### src/rtl/shake_arbiter.sv
`default_nettype none
// ============================================================================
//  Module      : shake_arbiter
//  Description : Round-robin arbiter that shares one SHAKE engine between
//                NREQ requesters. A winner owns the engine from START until
//                the engine reports completion and is never pre-empted.
//  Revision    : 1.0 - initial release
// ----------------------------------------------------------------------------
//  Ports
//    clk              rising-edge clock
//    rst              synchronous active-high reset
//    req_i            per-requester request level            [NREQ]
//    req_cmd_i        per-requester command, 8 bits each     [NREQ*8]
//    req_din_i        per-requester absorb data, DW each     [NREQ*DW]
//    gnt_o            one-hot ownership grant (START/RUN)    [NREQ]
//    done_o           one-cycle completion pulse to owner    [NREQ]
//    dout_valid_o     engine output-valid routed to owner    [NREQ]
//    busy_o           high whenever the FSM is not IDLE
//    err_o            one-cycle timeout pulse (with done_o)
//    eng_start_o      one-cycle engine start pulse
//    eng_cmd_o        latched command of the owner           [8]
//    eng_din_o        owner's absorb data, zero if no owner  [DW]
//    eng_done_i       engine completion pulse
//    eng_dout_valid_i engine squeeze-output valid
//  Configuration
//    SHAKE_ARB_TIMEOUT_EN  when defined, a 16-bit watchdog forces RELEASE
//                          after TIMEOUT_CYC cycles in RUN and raises err_o.
//                          When undefined, RUN waits on eng_done_i forever
//                          and err_o is tied low.
// ============================================================================
module shake_arbiter #(
  parameter int NREQ        = 3,
  parameter int DW          = 64,
  parameter int TIMEOUT_CYC = 4096
) (
  input  logic              clk,
  input  logic              rst,
  input  logic [NREQ-1:0]   req_i,
  input  logic [NREQ*8-1:0] req_cmd_i,
  input  logic [NREQ*DW-1:0] req_din_i,
  output logic [NREQ-1:0]   gnt_o,
  output logic [NREQ-1:0]   done_o,
  output logic [NREQ-1:0]   dout_valid_o,
  output logic              busy_o,
  output logic              err_o,
  output logic              eng_start_o,
  output logic [7:0]        eng_cmd_o,
  output logic [DW-1:0]     eng_din_o,
  input  logic              eng_done_i,
  input  logic              eng_dout_valid_i
);

  localparam int OW = (NREQ > 1) ? $clog2(NREQ) : 1;

  localparam logic [1:0] S_IDLE    = 2'd0;
  localparam logic [1:0] S_START   = 2'd1;
  localparam logic [1:0] S_RUN     = 2'd2;
  localparam logic [1:0] S_RELEASE = 2'd3;

  logic [1:0]    state_q, state_d;
  logic [OW-1:0] owner_q, owner_d;
  logic [OW-1:0] ptr_q, ptr_d;
  logic [7:0]    cmd_q, cmd_d;

  logic [7:0]    w_cmd [NREQ];
  logic [DW-1:0] w_din [NREQ];
  logic [OW-1:0] w_pick;
  logic          w_tmo_hit;

  // Unpack the flat per-requester buses so the owner can index them directly.
  generate
    for (genvar gi = 0; gi < NREQ; gi++) begin : g_unpack
      assign w_cmd[gi] = req_cmd_i[gi*8 +: 8];
      assign w_din[gi] = req_din_i[gi*DW +: DW];
    end
  endgenerate

  // Round-robin pick: scan from p+1 upward, wrapping at NREQ, first set bit
  // wins. The result is only consumed when at least one request is set.
  function automatic logic [OW-1:0] rr_pick(input logic [NREQ-1:0] r,
                                            input logic [OW-1:0]   p);
    logic [OW-1:0] idx;
    logic          found;
    rr_pick = '0;
    found   = 1'b0;
    idx     = p;
    for (int k = 0; k < NREQ; k++) begin
      idx = (idx == OW'(NREQ - 1)) ? '0 : idx + OW'(1);
      if (!found && r[idx]) begin
        found   = 1'b1;
        rr_pick = idx;
      end
    end
  endfunction

  assign w_pick = rr_pick(req_i, ptr_q);

  // --------------------------------------------------------------------------
  // State and datapath registers
  // --------------------------------------------------------------------------
  always_ff @(posedge clk) begin
    if (rst) begin
      state_q <= S_IDLE;
      owner_q <= '0;
      cmd_q   <= '0;
      ptr_q   <= OW'(NREQ - 1);
    end else begin
      state_q <= state_d;
      owner_q <= owner_d;
      cmd_q   <= cmd_d;
      ptr_q   <= ptr_d;
    end
  end

  // --------------------------------------------------------------------------
  // Next-state logic
  // --------------------------------------------------------------------------
  always_comb begin
    state_d = state_q;
    owner_d = owner_q;
    cmd_d   = cmd_q;
    ptr_d   = ptr_q;
    case (state_q)
      S_IDLE: begin
        if (|req_i) begin
          state_d = S_START;
          owner_d = w_pick;
          cmd_d   = w_cmd[w_pick];
        end
      end
      S_START: begin
        state_d = S_RUN;
      end
      S_RUN: begin
        // Completion is only honoured here; elsewhere eng_done_i is ignored.
        if (eng_done_i || w_tmo_hit) begin
          state_d = S_RELEASE;
        end
      end
      S_RELEASE: begin
        state_d = S_IDLE;
        ptr_d   = owner_q;
      end
      default: begin
        state_d = S_IDLE;
      end
    endcase
  end

  // --------------------------------------------------------------------------
  // Output logic
  // --------------------------------------------------------------------------
  always_comb begin
    gnt_o        = '0;
    done_o       = '0;
    dout_valid_o = '0;
    eng_start_o  = 1'b0;
    eng_cmd_o    = '0;
    eng_din_o    = '0;
    busy_o       = (state_q != S_IDLE);
    case (state_q)
      S_START: begin
        eng_start_o           = 1'b1;
        gnt_o[owner_q]        = 1'b1;
        eng_cmd_o             = cmd_q;
        eng_din_o             = w_din[owner_q];
        dout_valid_o[owner_q] = eng_dout_valid_i;
      end
      S_RUN: begin
        gnt_o[owner_q]        = 1'b1;
        eng_cmd_o             = cmd_q;
        eng_din_o             = w_din[owner_q];
        dout_valid_o[owner_q] = eng_dout_valid_i;
      end
      S_RELEASE: begin
        done_o[owner_q] = 1'b1;
        eng_cmd_o       = cmd_q;
      end
      default: begin
      end
    endcase
  end

  // --------------------------------------------------------------------------
  // Optional RUN watchdog
  // --------------------------------------------------------------------------
`ifdef SHAKE_ARB_TIMEOUT_EN
  logic [15:0] tmo_cnt_q, tmo_cnt_d;
  logic        tmo_q;

  // Counter value k means the FSM is in its (k+1)-th RUN cycle.
  assign w_tmo_hit = (state_q == S_RUN) && !eng_done_i &&
                     (tmo_cnt_q == 16'(TIMEOUT_CYC - 1));

  always_comb begin
    tmo_cnt_d = tmo_cnt_q;
    if (state_q == S_START) begin
      tmo_cnt_d = '0;
    end else if (state_q == S_RUN) begin
      tmo_cnt_d = tmo_cnt_q + 16'd1;
    end
  end

  // tmo_q remembers that the RUN->RELEASE step was caused by the watchdog.
  always_ff @(posedge clk) begin
    if (rst) begin
      tmo_cnt_q <= '0;
      tmo_q     <= 1'b0;
    end else begin
      tmo_cnt_q <= tmo_cnt_d;
      tmo_q     <= w_tmo_hit;
    end
  end

  assign err_o = (state_q == S_RELEASE) && tmo_q;
`else
  logic w_unused_timeout;

  assign w_tmo_hit        = 1'b0;
  assign err_o            = 1'b0;
  assign w_unused_timeout = (TIMEOUT_CYC == 0);
`endif

endmodule
`default_nettype wire

### config.mk
export PLATFORM = ihp-sg13g2
export DESIGN_NAME = shake_arbiter
export DESIGN_NICKNAME = d
export VERILOG_FILES = /design/src/rtl/shake_arbiter.sv
export SDC_FILE = /design/constraint.sdc
export NUM_CORES = 1
export LEC_CHECK = 0
export ABC_AREA = 0
export BUFFER_PORTS_ARGS = -buffer_cell sg13g2_buf_2
export CAP_MARGIN = 20
export CORE_UTILIZATION = 35
export CTS_CLUSTER_SIZE = 4
export DETAILED_ROUTE_END_ITERATION = 6
export GPL_TIMING_DRIVEN = 0
export PLACE_DENSITY = 0.9
export SLEW_MARGIN = 20
export SYNTH_ARGS = -nofsm -noshare
export SYNTH_HDL_FRONTEND = slang
export SYNTH_SLANG_ARGS = --single-unit
### constraint.sdc
create_clock -name clk -period 0.95 [get_ports clk]
set_input_delay 0.095 -clock clk [delete_from_list [all_inputs] [get_ports clk]]
set_output_delay 0.095 -clock clk [all_outputs]
set_load 0.01 [all_outputs]
-- After elaboration in Yosys (flattened, before gate mapping)
Index checks and enable logic that the tools add are counted.
W data, S select, Z words.
- add/sub/neg operators: 3
- $lt $le $gt $ge: 7
- eq/ne operators: 8
- mux-type cells: 31
- bitwise gates (word level): 3
- reduce and logical (&&, ||, !) cells: 12
- operators with widths (kind ; number):
    $mux W64 ; 3
    $bmux W64 S2 ; 1
    $mux W8 ; 3
    $bmux W8 S2 ; 1
    $mux W2 ; 8
    $lt A2 B3 Y1 const B ; 4
    $eq A2 B2 Y1 const B ; 5
    $mux W3 ; 3
    $pmux W2 S4 ; 1
    $mux W1 ; 7
    $add A2 B1 Y2 const B ; 3
    $bmux W1 S2 ; 3
    $ge A3 B3 Y1 const B ; 2
    $not A2 Y3 ; 2
    $reduce_or A3 Y1 ; 2
    $ne A2 B2 Y1 const B ; 2
    $reduce_and A2 Y1 ; 2
    $and A3 B3 Y3 ; 1
    $logic_and A1 B1 Y1 ; 3
    $demux W1 S2 ; 1
    $eq A2 B1 Y1 const B ; 1
    $ge A2 B1 Y1 const B ; 1
    $logic_not A1 Y1 ; 2
    $logic_not A2 Y1 ; 1
    2 further kinds ; 2
- register bits after elaboration: 14

-- Logic depth before layout (Yosys ltp)
Gate-level depths: netlist of the first run.
- word-level depth: 15
- depth in mapped cells: 7
- depth with buffers taken out: 4

-- Least setup slack after synthesis of the first run
No wires, ideal clock.
- path type: reg2reg
- from: reg state_q[1]
- to: reg cmd_q[0]
- setup time: 0.128 ns
- data arrival time: 0.794 ns
- required time: 0.822 ns
- setup slack: 0.028 ns
- stages on the path, launching flop included: 7
- path buffers: 2
- clock period less this slack: 0.922 ns
- path through: dfrbpq_1 -> buf_8 -> or2_1 -> buf_8 -> nor3_2 -> o21ai_1 -> o21ai_1
- longest elaborated chain between the ends: 2
- ends and longest elaborated chain (item ; line ; source):
    from (decl) ; 60 ; logic [1:0] state_q, state_d;
    from (signal assigned) ; 108 ; state_q <= state_d;
    $logic_not A2 Y1 ; 123 ; case (state_q)
    $reduce_and A2 Y1 (no line) ; -- ;
    to (signal assigned) ; 110 ; cmd_q <= cmd_d;
    to (decl) ; 63 ; logic [7:0] cmd_q, cmd_d;
No other way between the ends.
A chain may end at the register's enable or synchronous reset.

-- Worst setup path in the final report of the first run
- from: reg owner_q[1]
- to: out eng_din_o[14]
- longest elaborated chain between the ends: 5
- ends and longest elaborated chain (item ; line ; source):
    from (decl) ; 61 ; logic [OW-1:0] owner_q, owner_d;
    from (signal assigned) ; 109 ; owner_q <= owner_d;
    $not A2 Y3 (not written as such) ; 166, 172 ;
    $bmux W64 S2 ; 166, 172 ;
    $mux W64 (not written as such) (2 in series) ; 166, 172 ;
    $mux W64 ; -- ;
    to (decl) ; 48 ; output logic [DW-1:0] eng_din_o,
No other way between the ends. The select of a mux whose other input is x is not followed.

==> flow_summary.json, run 1 <==
{
  "cp_max_fo": 8,
  "clk_pin_slew_worst_paths_ns": 0.05,
  "root_buffer": "buf_4",
  "rsz0062_at_grt": "true",
  "grt_first_pass_wirelength_mm": 34.3,
  "arrival_ns": 1.13,
  "min_from": "eng_done_i",
  "slew_headroom_pct": 87.6,
  "finalWirelength_mm": 24.9,
  "final_core_util_pct": 77.6,
  "place_ws_ns": -0.518,
  "cellLeakagePower_nw": 298,
  "syn_to_final_growth_pct": 112,
  "taps": 0,
  "cts_sinks": 14,
  "ir_drop_mv": 5.90,
  "htree_levels": 1,
  "power.density_mw_per_mm2": 460,
  "switchingPower_mw": 1.48,
  "antennaDiodeCount": 0,
  "fin_cells": 758,
  "ys_ff_latch": 14,
  "critPathKind": "flip-flop to output pin",
  "hold_path_depth": 3,
  "via_per_inst": 6.08,
  "r2r-end": "owner_q[1]$_SDFFE_PP0P_",
  "die_y_um": 149,
  "nets": 983,
  "r2r_cells": 8,
  "first_pass_iters": 5,
  "fp.dieW_um": 149,
  "startpoint_type": "flip-flop",
  "drv_fanout": 0,
  "min_path_type": "primary input to flip-flop",
  "gp_congestion": 0.582,
  "period_needed_ns": 1.22,
  "p_int_mw": 2.97,
  "seqPwrFrac_pct": 20.4,
  "dp.cells": 728,
  "placed_area_mm2": 0.00770,
  "min_period_over_period_pct": 128,
  "total_power_mw": 4.45,
  "cts.path.max_buffers": 2,
  "max_freq_mhz": 819,
  "drcViolationCount": 0,
  "grt_pass1_vias": 4318,
  "finalClockSkew_ns": 0.00369,
  "cp.required_ns": 0.85,
  "fillers": 517,
  "endpoint_kind": "output pin",
  "postCtsHoldBufs": 0,
  "r2r_slack_ns": -0.16,
  "rows": 29,
  "maxCapViolCount": 0,
  "final_area_mm2": 0.00968,
  "yosys_warnings": 1,
  "tightestPinTransition_ns": 0.312,
  "antenna_left": 0,
  "clk_latency_ns": 0.18,
  "whs_endpoint": "state_q[0]$_SDFFE_PP0P_",
  "setup_ws_ns": -0.270,
  "ys_seq_area_share_pct": 15.0,
  "hold_viol_final": 0,
  "cts_tree": "built",
  "grt-ovfl-total": 0,
  "num_vias": 4608,
  "status": "complete, but fails checks",
  "layout-drive-gt1-share_pct": 59.5,
  "grt_use_total_pct": 13.9,
  "core-area_mm2": 0.0125,
  "netlist_area_mm2": 0.00456,
  "port-buffer-count": 304,
  "antenna_found_initial": 0,
  "dp_hpwl_mm": 19.9,
  "swShare_pct": 33.3,
  "drt-initial-drc-count": 369,
  "r2r-start": "state_q[0]$_SDFFE_PP0P_",
  "power.share.clock_pct": 5.3,
  "grt_max_degree": 9,
  "pin_count": 307,
  "p_comb_share_pct": 74.3,
  "syn_inst": 372,
  "die_area_mm2": 0.0222,
  "finalSetupViolations": 91,
  "routedWlPerCell_um": 32.9,
  "ys_types": 23,
  "violations": "negative setup slack",
  "start_util_pct": 36.6,
  "finalMaxSlewViolations": 0,
  "synth_area_per_cell_um2": 12.3,
  "cts_buffers": 3
}
## cells by family after synthesis
family	share of synthesized area (%)
AND/OR/NAND/NOR	23.8
AO/OA/AOI/OAI	24.7
multiplexers	26.3
buffers and inverters	9.51
flip-flops	15.0
other	0.318
XOR/XNOR	0.318
## final cells by class
| type | instances | area [um2] | area share (%) |
|---|---|---|---|
| Tie cell | 15 | 109 | 1.12 |
| Multi-Input combinational cell | 308 | 3630 | 37.4 |
| Clock buffer | 3 | 43.5 | 0.450 |
| Sequential cell | 14 | 695 | 7.18 |
| Timing Repair Buffer | 380 | 4500 | 46.5 |
| Buffer | 37 | 700 | 7.23 |
| Inverter | 1 | 7.26 | 0.0750 |
## worst max-delay path: stages (launching register included)
cell and delay, ns:
dfrbpq_2 0.20, buf_8 0.09, nor2_2 0.09, buf_8 0.12, buf_8 0.08, buf_16 0.07
a22oi_1 0.11, nor2_2 0.09, buf_2 0.10
## routing by layer
layer / vias up / global-route usage, % / routed length (um)
Metal1: 2124 / - / -
Metal4: 8 / 0.642 / 2070
Metal5: - / 0 / 49
Metal3: 334 / 19.0 / 9720
Metal2: 2142 / 38.3 / 13100
## power by group through the flow
| stage | Sequential [mW] | Combinational [mW] | Clock [mW] |
|---|---|---|---|
| floorplan | 0.905 | 0.986 | 0 |
| global placement | 0.909 | 1.87 | 0 |
| detailed placement | 0.912 | 2.02 | 0 |
| CTS | 0.904 | 3.05 | 0.237 |
| global route | 0.913 | 3.47 | 0.258 |
| finish | 0.909 | 3.31 | 0.236 |
## repair_timing
item	4_1_cts	5_1_grt
cloned	0	0
setup endpoints to repair	93	95
resized for setup	203	44
pin swaps	46	61
setup buffers	26	12
## state kept, by name, summed over array words and instances (netlist names)
register  cells
ptr_q         2
owner_q       2
state_q       2
cmd_q         8
## Yosys cell counts (all sizes together)
master / count / area, um2
a21oi: 10 / 90.7
buf: 47 / 426
o21ai: 16 / 145
nand3b: 8 / 102
xnor2: 1 / 14.5
or2: 4 / 36.3
nor2: 83 / 602
nor3: 5 / 52.6
dfrbpq: 14 / 686
and2: 9 / 81.6
nand2b: 4 / 36.3
tiehi: 1 / 7.26
nand3: 1 / 9.07
nor2b: 14 / 127
nand2: 4 / 29.0
mux2: 66 / 1200
nor4: 1 / 10.9
inv: 1 / 7.26
tielo: 1 / 7.26
a22oi: 82 / 890
## cell usage in the layout, fill, tap and decap left out, types with 2 or more instances in the layout
cell type	n
nand2_1	2
dfrbpq_2	5
and2_1	9
tiehi	14
a21oi_1	9
buf_2	326
nor3_1	2
nor2b_1	14
nor3_2	3
nand2_2	2
a22oi_1	82
mux2_1	66
dfrbpq_1	9
o21ai_1	16
buf_8	35
buf_4	6
or2_1	4
nor2_2	44
nand2b_1	2
nor2_1	39
buf_16	26
buf_1	27
nand2b_2	2
nand3b_1	8
## how the worst max path moves through the flow
stage | start | endpoint | depth (start not counted)
finish | owner_q[1]$_SDFFE_PP0P_ | eng_din_o[14] | 8
global route | owner_q[1]$_SDFFE_PP0P_ | eng_din_o[14] | 8
CTS | state_q[0]$_SDFFE_PP0P_ | eng_din_o[35] | 9
detailed placement | owner_q[1]$_SDFFE_PP0P_ | eng_din_o[26] | 10
global placement | owner_q[1]$_SDFFE_PP0P_ | eng_din_o[54] | 6
floorplan | state_q[1]$_SDFFE_PP0P_ | cmd_q[0]$_SDFFE_PP0P_ | 6
## through the flow
step	setup TNS [ns]	hold WS, ns
3_5_place_dp	-30.40	0.288
5_1_grt	-22.28	0.144
2_1_floorplan	0	0.214
6_report	-16.14	0.136
4_1_cts	-17.59	0.116
3_3_place_gp	-9.85	0.285
Note: power is estimated with default switching activity, not from simulation.
==> run 2, diff against run 1 <==
--- a/config.mk
+++ b/config.mk
@@ -8,6 +8,7 @@
 export ABC_AREA = 0
 export BUFFER_PORTS_ARGS = -buffer_cell sg13g2_buf_2
 export CAP_MARGIN = 20
+export CORE_ASPECT_RATIO = 1.2
 export CORE_UTILIZATION = 35
 export CTS_CLUSTER_SIZE = 4
 export DETAILED_ROUTE_END_ITERATION = 6
==> run 2 against run 1 <==
Against the previous run:
- the run still ends with negative setup slack unresolved
- non-clock buffer count decreased by 5
- first-iteration DRC count rose by 14%
- flip-flop and latch count unchanged
- clock power is essentially flat
- utilization decreased by 2.4 points
==> flow_summary.json, run 2 (synthesis gave the netlist of run 1 again) <==
{
  "status": "complete, but fails checks",
  "violations": "negative setup slack",
  "fp.dieW_um": 139,
  "cts_sinks": 14,
  "grt_max_degree": 9,
  "die_y_um": 160,
  "drcViolationCount": 0,
  "placed_area_mm2": 0.00770,
  "antennaDiodeCount": 0,
  "setup_ws_ns": -0.278,
  "layout_common_cells": "buf_2 (324), a22oi_1 (82), mux2_1 (66)",
  "p_int_mw": 2.88,
  "finalClockSkew_ns": 0.00339,
  "arrival_ns": 1.13,
  "cts_buffers": 3,
  "critPathKind": "flip-flop to output pin",
  "endpoint_kind": "output pin",
  "grt-ovfl-total": 0,
  "switchingPower_mw": 1.44,
  "startpoint_type": "flip-flop",
  "start_util_pct": 36.4,
  "num_vias": 4518,
  "seqPwrFrac_pct": 21.1,
  "drt-initial-drc-count": 422,
  "finalMaxSlewViolations": 0,
  "ir_drop_mv": 7.57,
  "finalSetupViolations": 91,
  "place_ws_ns": -0.507,
  "cts.path.max_buffers": 2,
  "min_period_over_period_pct": 129,
  "finalSetupTns_ns": -16.27,
  "rows": 32,
  "drv_fanout": 0,
  "root_buffer": "buf_4",
  "die_area_mm2": 0.0223,
  "antenna_left": 0,
  "cp_max_fo": 8,
  "min_path_type": "primary input to flip-flop",
  "largest_reg_flops": 8,
  "port-buffer-count": 304,
  "gp_congestion": 0.599,
  "clk_latency_ns": 0.18,
  "multi_input_area_mm2": 0.00359,
  "htree_levels": 1,
  "fillers": 560,
  "regMostFlops": "cmd_q",
  "cp.required_ns": 0.85,
  "seq_area_um2": 693,
  "period_needed_ns": 1.23,
  "grt_use_total_pct": 13.6,
  "nets": 978,
  "antenna_found_initial": 0,
  "hold_viol_final": 0,
  "power.density_mw_per_mm2": 457,
  "via_per_inst": 6.00,
  "pin_count": 307,
  "syn_to_final_growth_pct": 107,
  "taps": 0,
  "final_common_cell": "buf_2",
  "power.share.clock_pct": 5.5,
  "clk_pin_slew_worst_paths_ns": 0.05,
  "cts_tree": "built",
  "final_area_mm2": 0.00943,
  "grt_first_pass_wirelength_mm": 33.3,
  "postCtsHoldBufs": 0,
  "finalWirelength_mm": 24.2,
  "maxCapViolCount": 0,
  "grt_pass1_vias": 4234,
  "routedWlPerCell_um": 32.1,
  "dp_hpwl_mm": 19.6,
  "rsz0062_at_grt": "true",
  "first_pass_iters": 4,
  "layout-drive-gt1-share_pct": 57.9,
  "slew_headroom_pct": 87.4,
  "max_freq_mhz": 815,
  "swShare_pct": 33.3,
  "cellLeakagePower_nw": 307,
  "tightestPinTransition_ns": 0.315,
  "p_comb_share_pct": 73.4,
  "core-area_mm2": 0.0125
}
-- run 2: cell count changes in the layout (fill, tap and decap cells not counted), moves of 2 or more --
cell / before / now
buf_2: 326 / 324
buf_8: 35 / 38
nor2_2: 44 / 33
nor2_1: 39 / 50
buf_16: 26 / 20
-- run 2: worst max-delay path, stage by stage (launching register included) --
cell,delay (ns)
dfrbpq_2,0.21
buf_8,0.09
buf_2,0.10
buf_8,0.10
mux2_1,0.17
a22oi_1,0.13
nor2_2,0.06
buf_2,0.10
-- run 2: area by class of cell --
| class | count | share of cell area (%) |
|---|---|---|
| buffer | 39 | 7.42 |
| inverter | 1 | 0.0769 |
| sequential | 14 | 7.35 |
| clock buffer | 3 | 0.462 |
| tie | 15 | 1.15 |
| multi-input combinational | 308 | 38.1 |
| timing repair buffer | 373 | 45.5 |
-- run 2: worst paths after layout --
check | start | slack, ns | depth (start not counted) | end
max | owner_q[1]$_SDFFE_PP0P_ | -0.28 | 7 | eng_din_o[11]
min | eng_done_i | 0.11 | 3 | state_q[0]$_SDFFE_PP0P_
max reg2reg | ptr_q[1]$_SDFFE_PP1P_ | -0.18 | 8 | cmd_q[1]$_SDFFE_PP0P_
min reg2reg | cmd_q[1]$_SDFFE_PP0P_ | 0.31 | 2 | cmd_q[1]$_SDFFE_PP0P_
-- run 2: power groups by stage --
stage	combinational [mW]	clock [mW]	sequential, mW
CTS	2.92	0.238	0.910
global route	3.33	0.264	0.914
global placement	1.86	0	0.910
finish	3.17	0.237	0.910
detailed placement	2.01	0	0.913
floorplan	0.986	0	0.905
-- run 2: through the flow --
stage	total power, mW	utilization (%)	instances	hold slack, ns
after floorplan	1.89	-	385	0.214
after global placement	2.77	59.1	689	0.285
after detailed placement	2.92	61.4	728	0.293
after CTS	4.07	72.6	744	0.108
after global routing	4.51	75.2	753	0.114
final	4.31	75.2	753	0.113
-- run 2: what timing repair did --
item | CTS | global route
pin swaps | 46 | 35
gates resized for setup | 185 | 33
setup buffers | 18 | 13
endpoints found under the setup margin | 93 | 92
-- run 2: metal layers --
layer | GRT usage, % | share of wire [%] | wire length, um | vias up
Metal1 | - | - | - | 2114
Metal2 | 36.8 | 53 | 12800 | 2087
Metal3 | 18.9 | 39 | 9500 | 315
Metal4 | 0.933 | 7.5 | 1810 | 2
Metal5 | 0 | 0.0083 | 2 | -
==> run 3, diff against run 2 <==
--- a/config.mk
+++ b/config.mk
@@ -8,7 +8,8 @@
 export ABC_AREA = 0
 export BUFFER_PORTS_ARGS = -buffer_cell sg13g2_buf_2
 export CAP_MARGIN = 20
-export CORE_ASPECT_RATIO = 1.2
+export CORE_ASPECT_RATIO = 1.75
+export CORE_MARGIN = 20
 export CORE_UTILIZATION = 35
 export CTS_CLUSTER_SIZE = 4
 export DETAILED_ROUTE_END_ITERATION = 6
==> run 3 against run 2 <==
Against the previous run:
- the flow still finishes with violations (negative setup slack)
- register-to-register slack better by 0.15 ns
- non-clock buffer count down 4
- first-iteration DRC count down 13%
- power up 0.37%
- largest power group unchanged
==> flow_summary.json, run 3 (synthesis gave the netlist of run 1 again) <==
{
  "grt-ovfl-total": 0,
  "cellLeakagePower_nw": 325,
  "fp.dieW_um": 126,
  "fillers": 549,
  "total_power_mw": 4.33,
  "finalSetupViolations": 72,
  "cp_num_buf_inv": 6,
  "cts_sinks": 14,
  "cts_tree": "built",
  "cp-startpoint": "owner_q[1]$_SDFFE_PP0P_",
  "min_path_type": "primary input to flip-flop",
  "final_common_cell": "buf_2",
  "cpLargestDelayFamily": "buffers and inverters",
  "swShare_pct": 33.1,
  "min_from": "eng_done_i",
  "cp.required_ns": 0.85,
  "p_int_mw": 2.90,
  "clk_latency_ns": 0.13,
  "startpoint_type": "flip-flop",
  "drt-initial-drc-count": 366,
  "final_core_util_pct": 73.9,
  "grt_max_degree": 11,
  "cts_buffers": 3,
  "cp_cell_sequence": "buf_8, nor2_2, buf_8, buf_16, buf_8, buf_2, a22oi_1, nor2_1, buf_2",
  "core-area_mm2": 0.0127,
  "drcViolationCount": 0,
  "largest_reg_flops": 8,
  "syn_to_final_growth_pct": 105,
  "antenna_found_initial": 0,
  "cp_max_fo": 8,
  "power.share.clock_pct": 8.4,
  "status": "complete, but fails checks",
  "cts.path.max_buffers": 2,
  "seq_area_um2": 697,
  "hold_viol_final": 0,
  "endpoint_kind": "output pin",
  "num_vias": 4650,
  "tightestPinTransition_ns": 0.201,
  "taps": 0,
  "multi_input_area_mm2": 0.00358,
  "layout-drive-gt1-share_pct": 57.5,
  "rows": 39,
  "via_per_inst": 6.21,
  "finalMaxSlewViolations": 0,
  "finalClockSkew_ns": 0.00206,
  "drv_fanout": 0,
  "min_period_over_period_pct": 126,
  "max_freq_mhz": 834,
  "p_comb_share_pct": 70.5,
  "gp_congestion": 0.652,
  "die_y_um": 191,
  "switchingPower_mw": 1.43,
  "grt_pass1_vias": 4189,
  "nets": 974,
  "power.density_mw_per_mm2": 463,
  "violations": "negative setup slack",
  "first_pass_iters": 4,
  "maxCapViolCount": 0,
  "path_common_cell": "buf_8",
  "grt_use_total_pct": 13.3,
  "arrival_ns": 1.10,
  "antennaDiodeCount": 0,
  "r2r-start": "state_q[0]$_SDFFE_PP0P_",
  "ir_drop_mv": 9.14,
  "clk_pin_slew_worst_paths_ns": 0.03,
  "pin_count": 307,
  "port-buffer-count": 304,
  "routedWlPerCell_um": 33.9,
  "finalSetupTns_ns": -11.12,
  "die_area_mm2": 0.0241,
  "grt_first_pass_wirelength_mm": 34.5,
  "seqPwrFrac_pct": 21.1,
  "slew_headroom_pct": 92.0,
  "setup_ws_ns": -0.250,
  "critPathKind": "flip-flop to output pin",
  "rsz0062_at_grt": "true",
  "finalWirelength_mm": 25.4,
  "max_stage_delay_ns": 0.19,
  "htree_levels": 1,
  "period_needed_ns": 1.20,
  "layout_common_cells": "buf_2 (322), a22oi_1 (82), mux2_1 (65)",
  "regMostFlops": "cmd_q",
  "slowest_stage": "dfrbpq_2",
  "antenna_left": 0,
  "start_util_pct": 36.0,
  "root_buffer": "buf_8",
  "dp_hpwl_mm": 20.7
}
[run 3: changes by cell type in the layout (fill, tap and decap cells not counted), sizes merged]
| cell | previous run | this run |
|---|---|---|
| buf | 415 | 411 |
[run 3: area by class of cell]
type | count | share of cell area (%)
sequential | 14 | 7.44
tie | 15 | 1.16
buffer | 40 | 7.19
inverter | 1 | 0.0775
multi-input combinational | 308 | 38.3
clock buffer | 3 | 0.756
timing repair buffer | 368 | 45.1
[run 3: through the flow]
step | cell area (um2) | setup slack (ns) | std cells | hold slack [ns]
after detailed placement | 7690 | -0.572 | 727 | 0.285
after global placement | 7410 | -0.244 | 689 | 0.283
after floorplan | 4660 | 0.0280 | 385 | 0.214
after global routing | 9360 | -0.304 | 749 | 0.159
after CTS | 9030 | -0.208 | 745 | 0.147
final | 9360 | -0.250 | 749 | 0.155
[run 3: worst min-delay path, delay by kind of cell]
family / cells / cell delay (ns)
buf+inv: 1 / 0.06
simple gates: 2 / 0.09
[run 3: repair_timing]
item                                    CTS  global route
endpoints found under the hold margin     0             0
endpoints found under the setup margin   92            92
pin swaps                                37            54
resized for setup                       167            46
setup buffers                            21             5
hold buffers                              0             0
[run 3: final timing paths]
kind / to / cells past startpoint / slack (ns)
hold reg to reg: cmd_q[3]$_SDFFE_PP0P_ / 2 / 0.30
setup reg to reg: owner_q[1]$_SDFFE_PP0P_ / 7 / -0.03
setup / recovery: eng_din_o[18] / 9 / -0.25
hold / removal: state_q[0]$_SDFFE_PP0P_ / 3 / 0.15
[run 3: power groups by stage]
stage	Sequential, mW	Combinational (mW)	Clock, mW
after floorplan	0.905	0.986	0
after global placement	0.909	1.89	0
after detailed placement	0.912	2.03	0
after CTS	0.914	2.78	0.374
after global routing	0.919	3.22	0.391
final	0.914	3.05	0.364
[run 3: per-layer routing]
metal | wire length (um) | share of wire (%) | GRT usage, %
Metal4 | 2300 | 9.0 | 0.588
Metal3 | 10100 | 40 | 18.4
Metal2 | 13000 | 51 | 36.7
Metal5 | 4 | 0.016 | 0
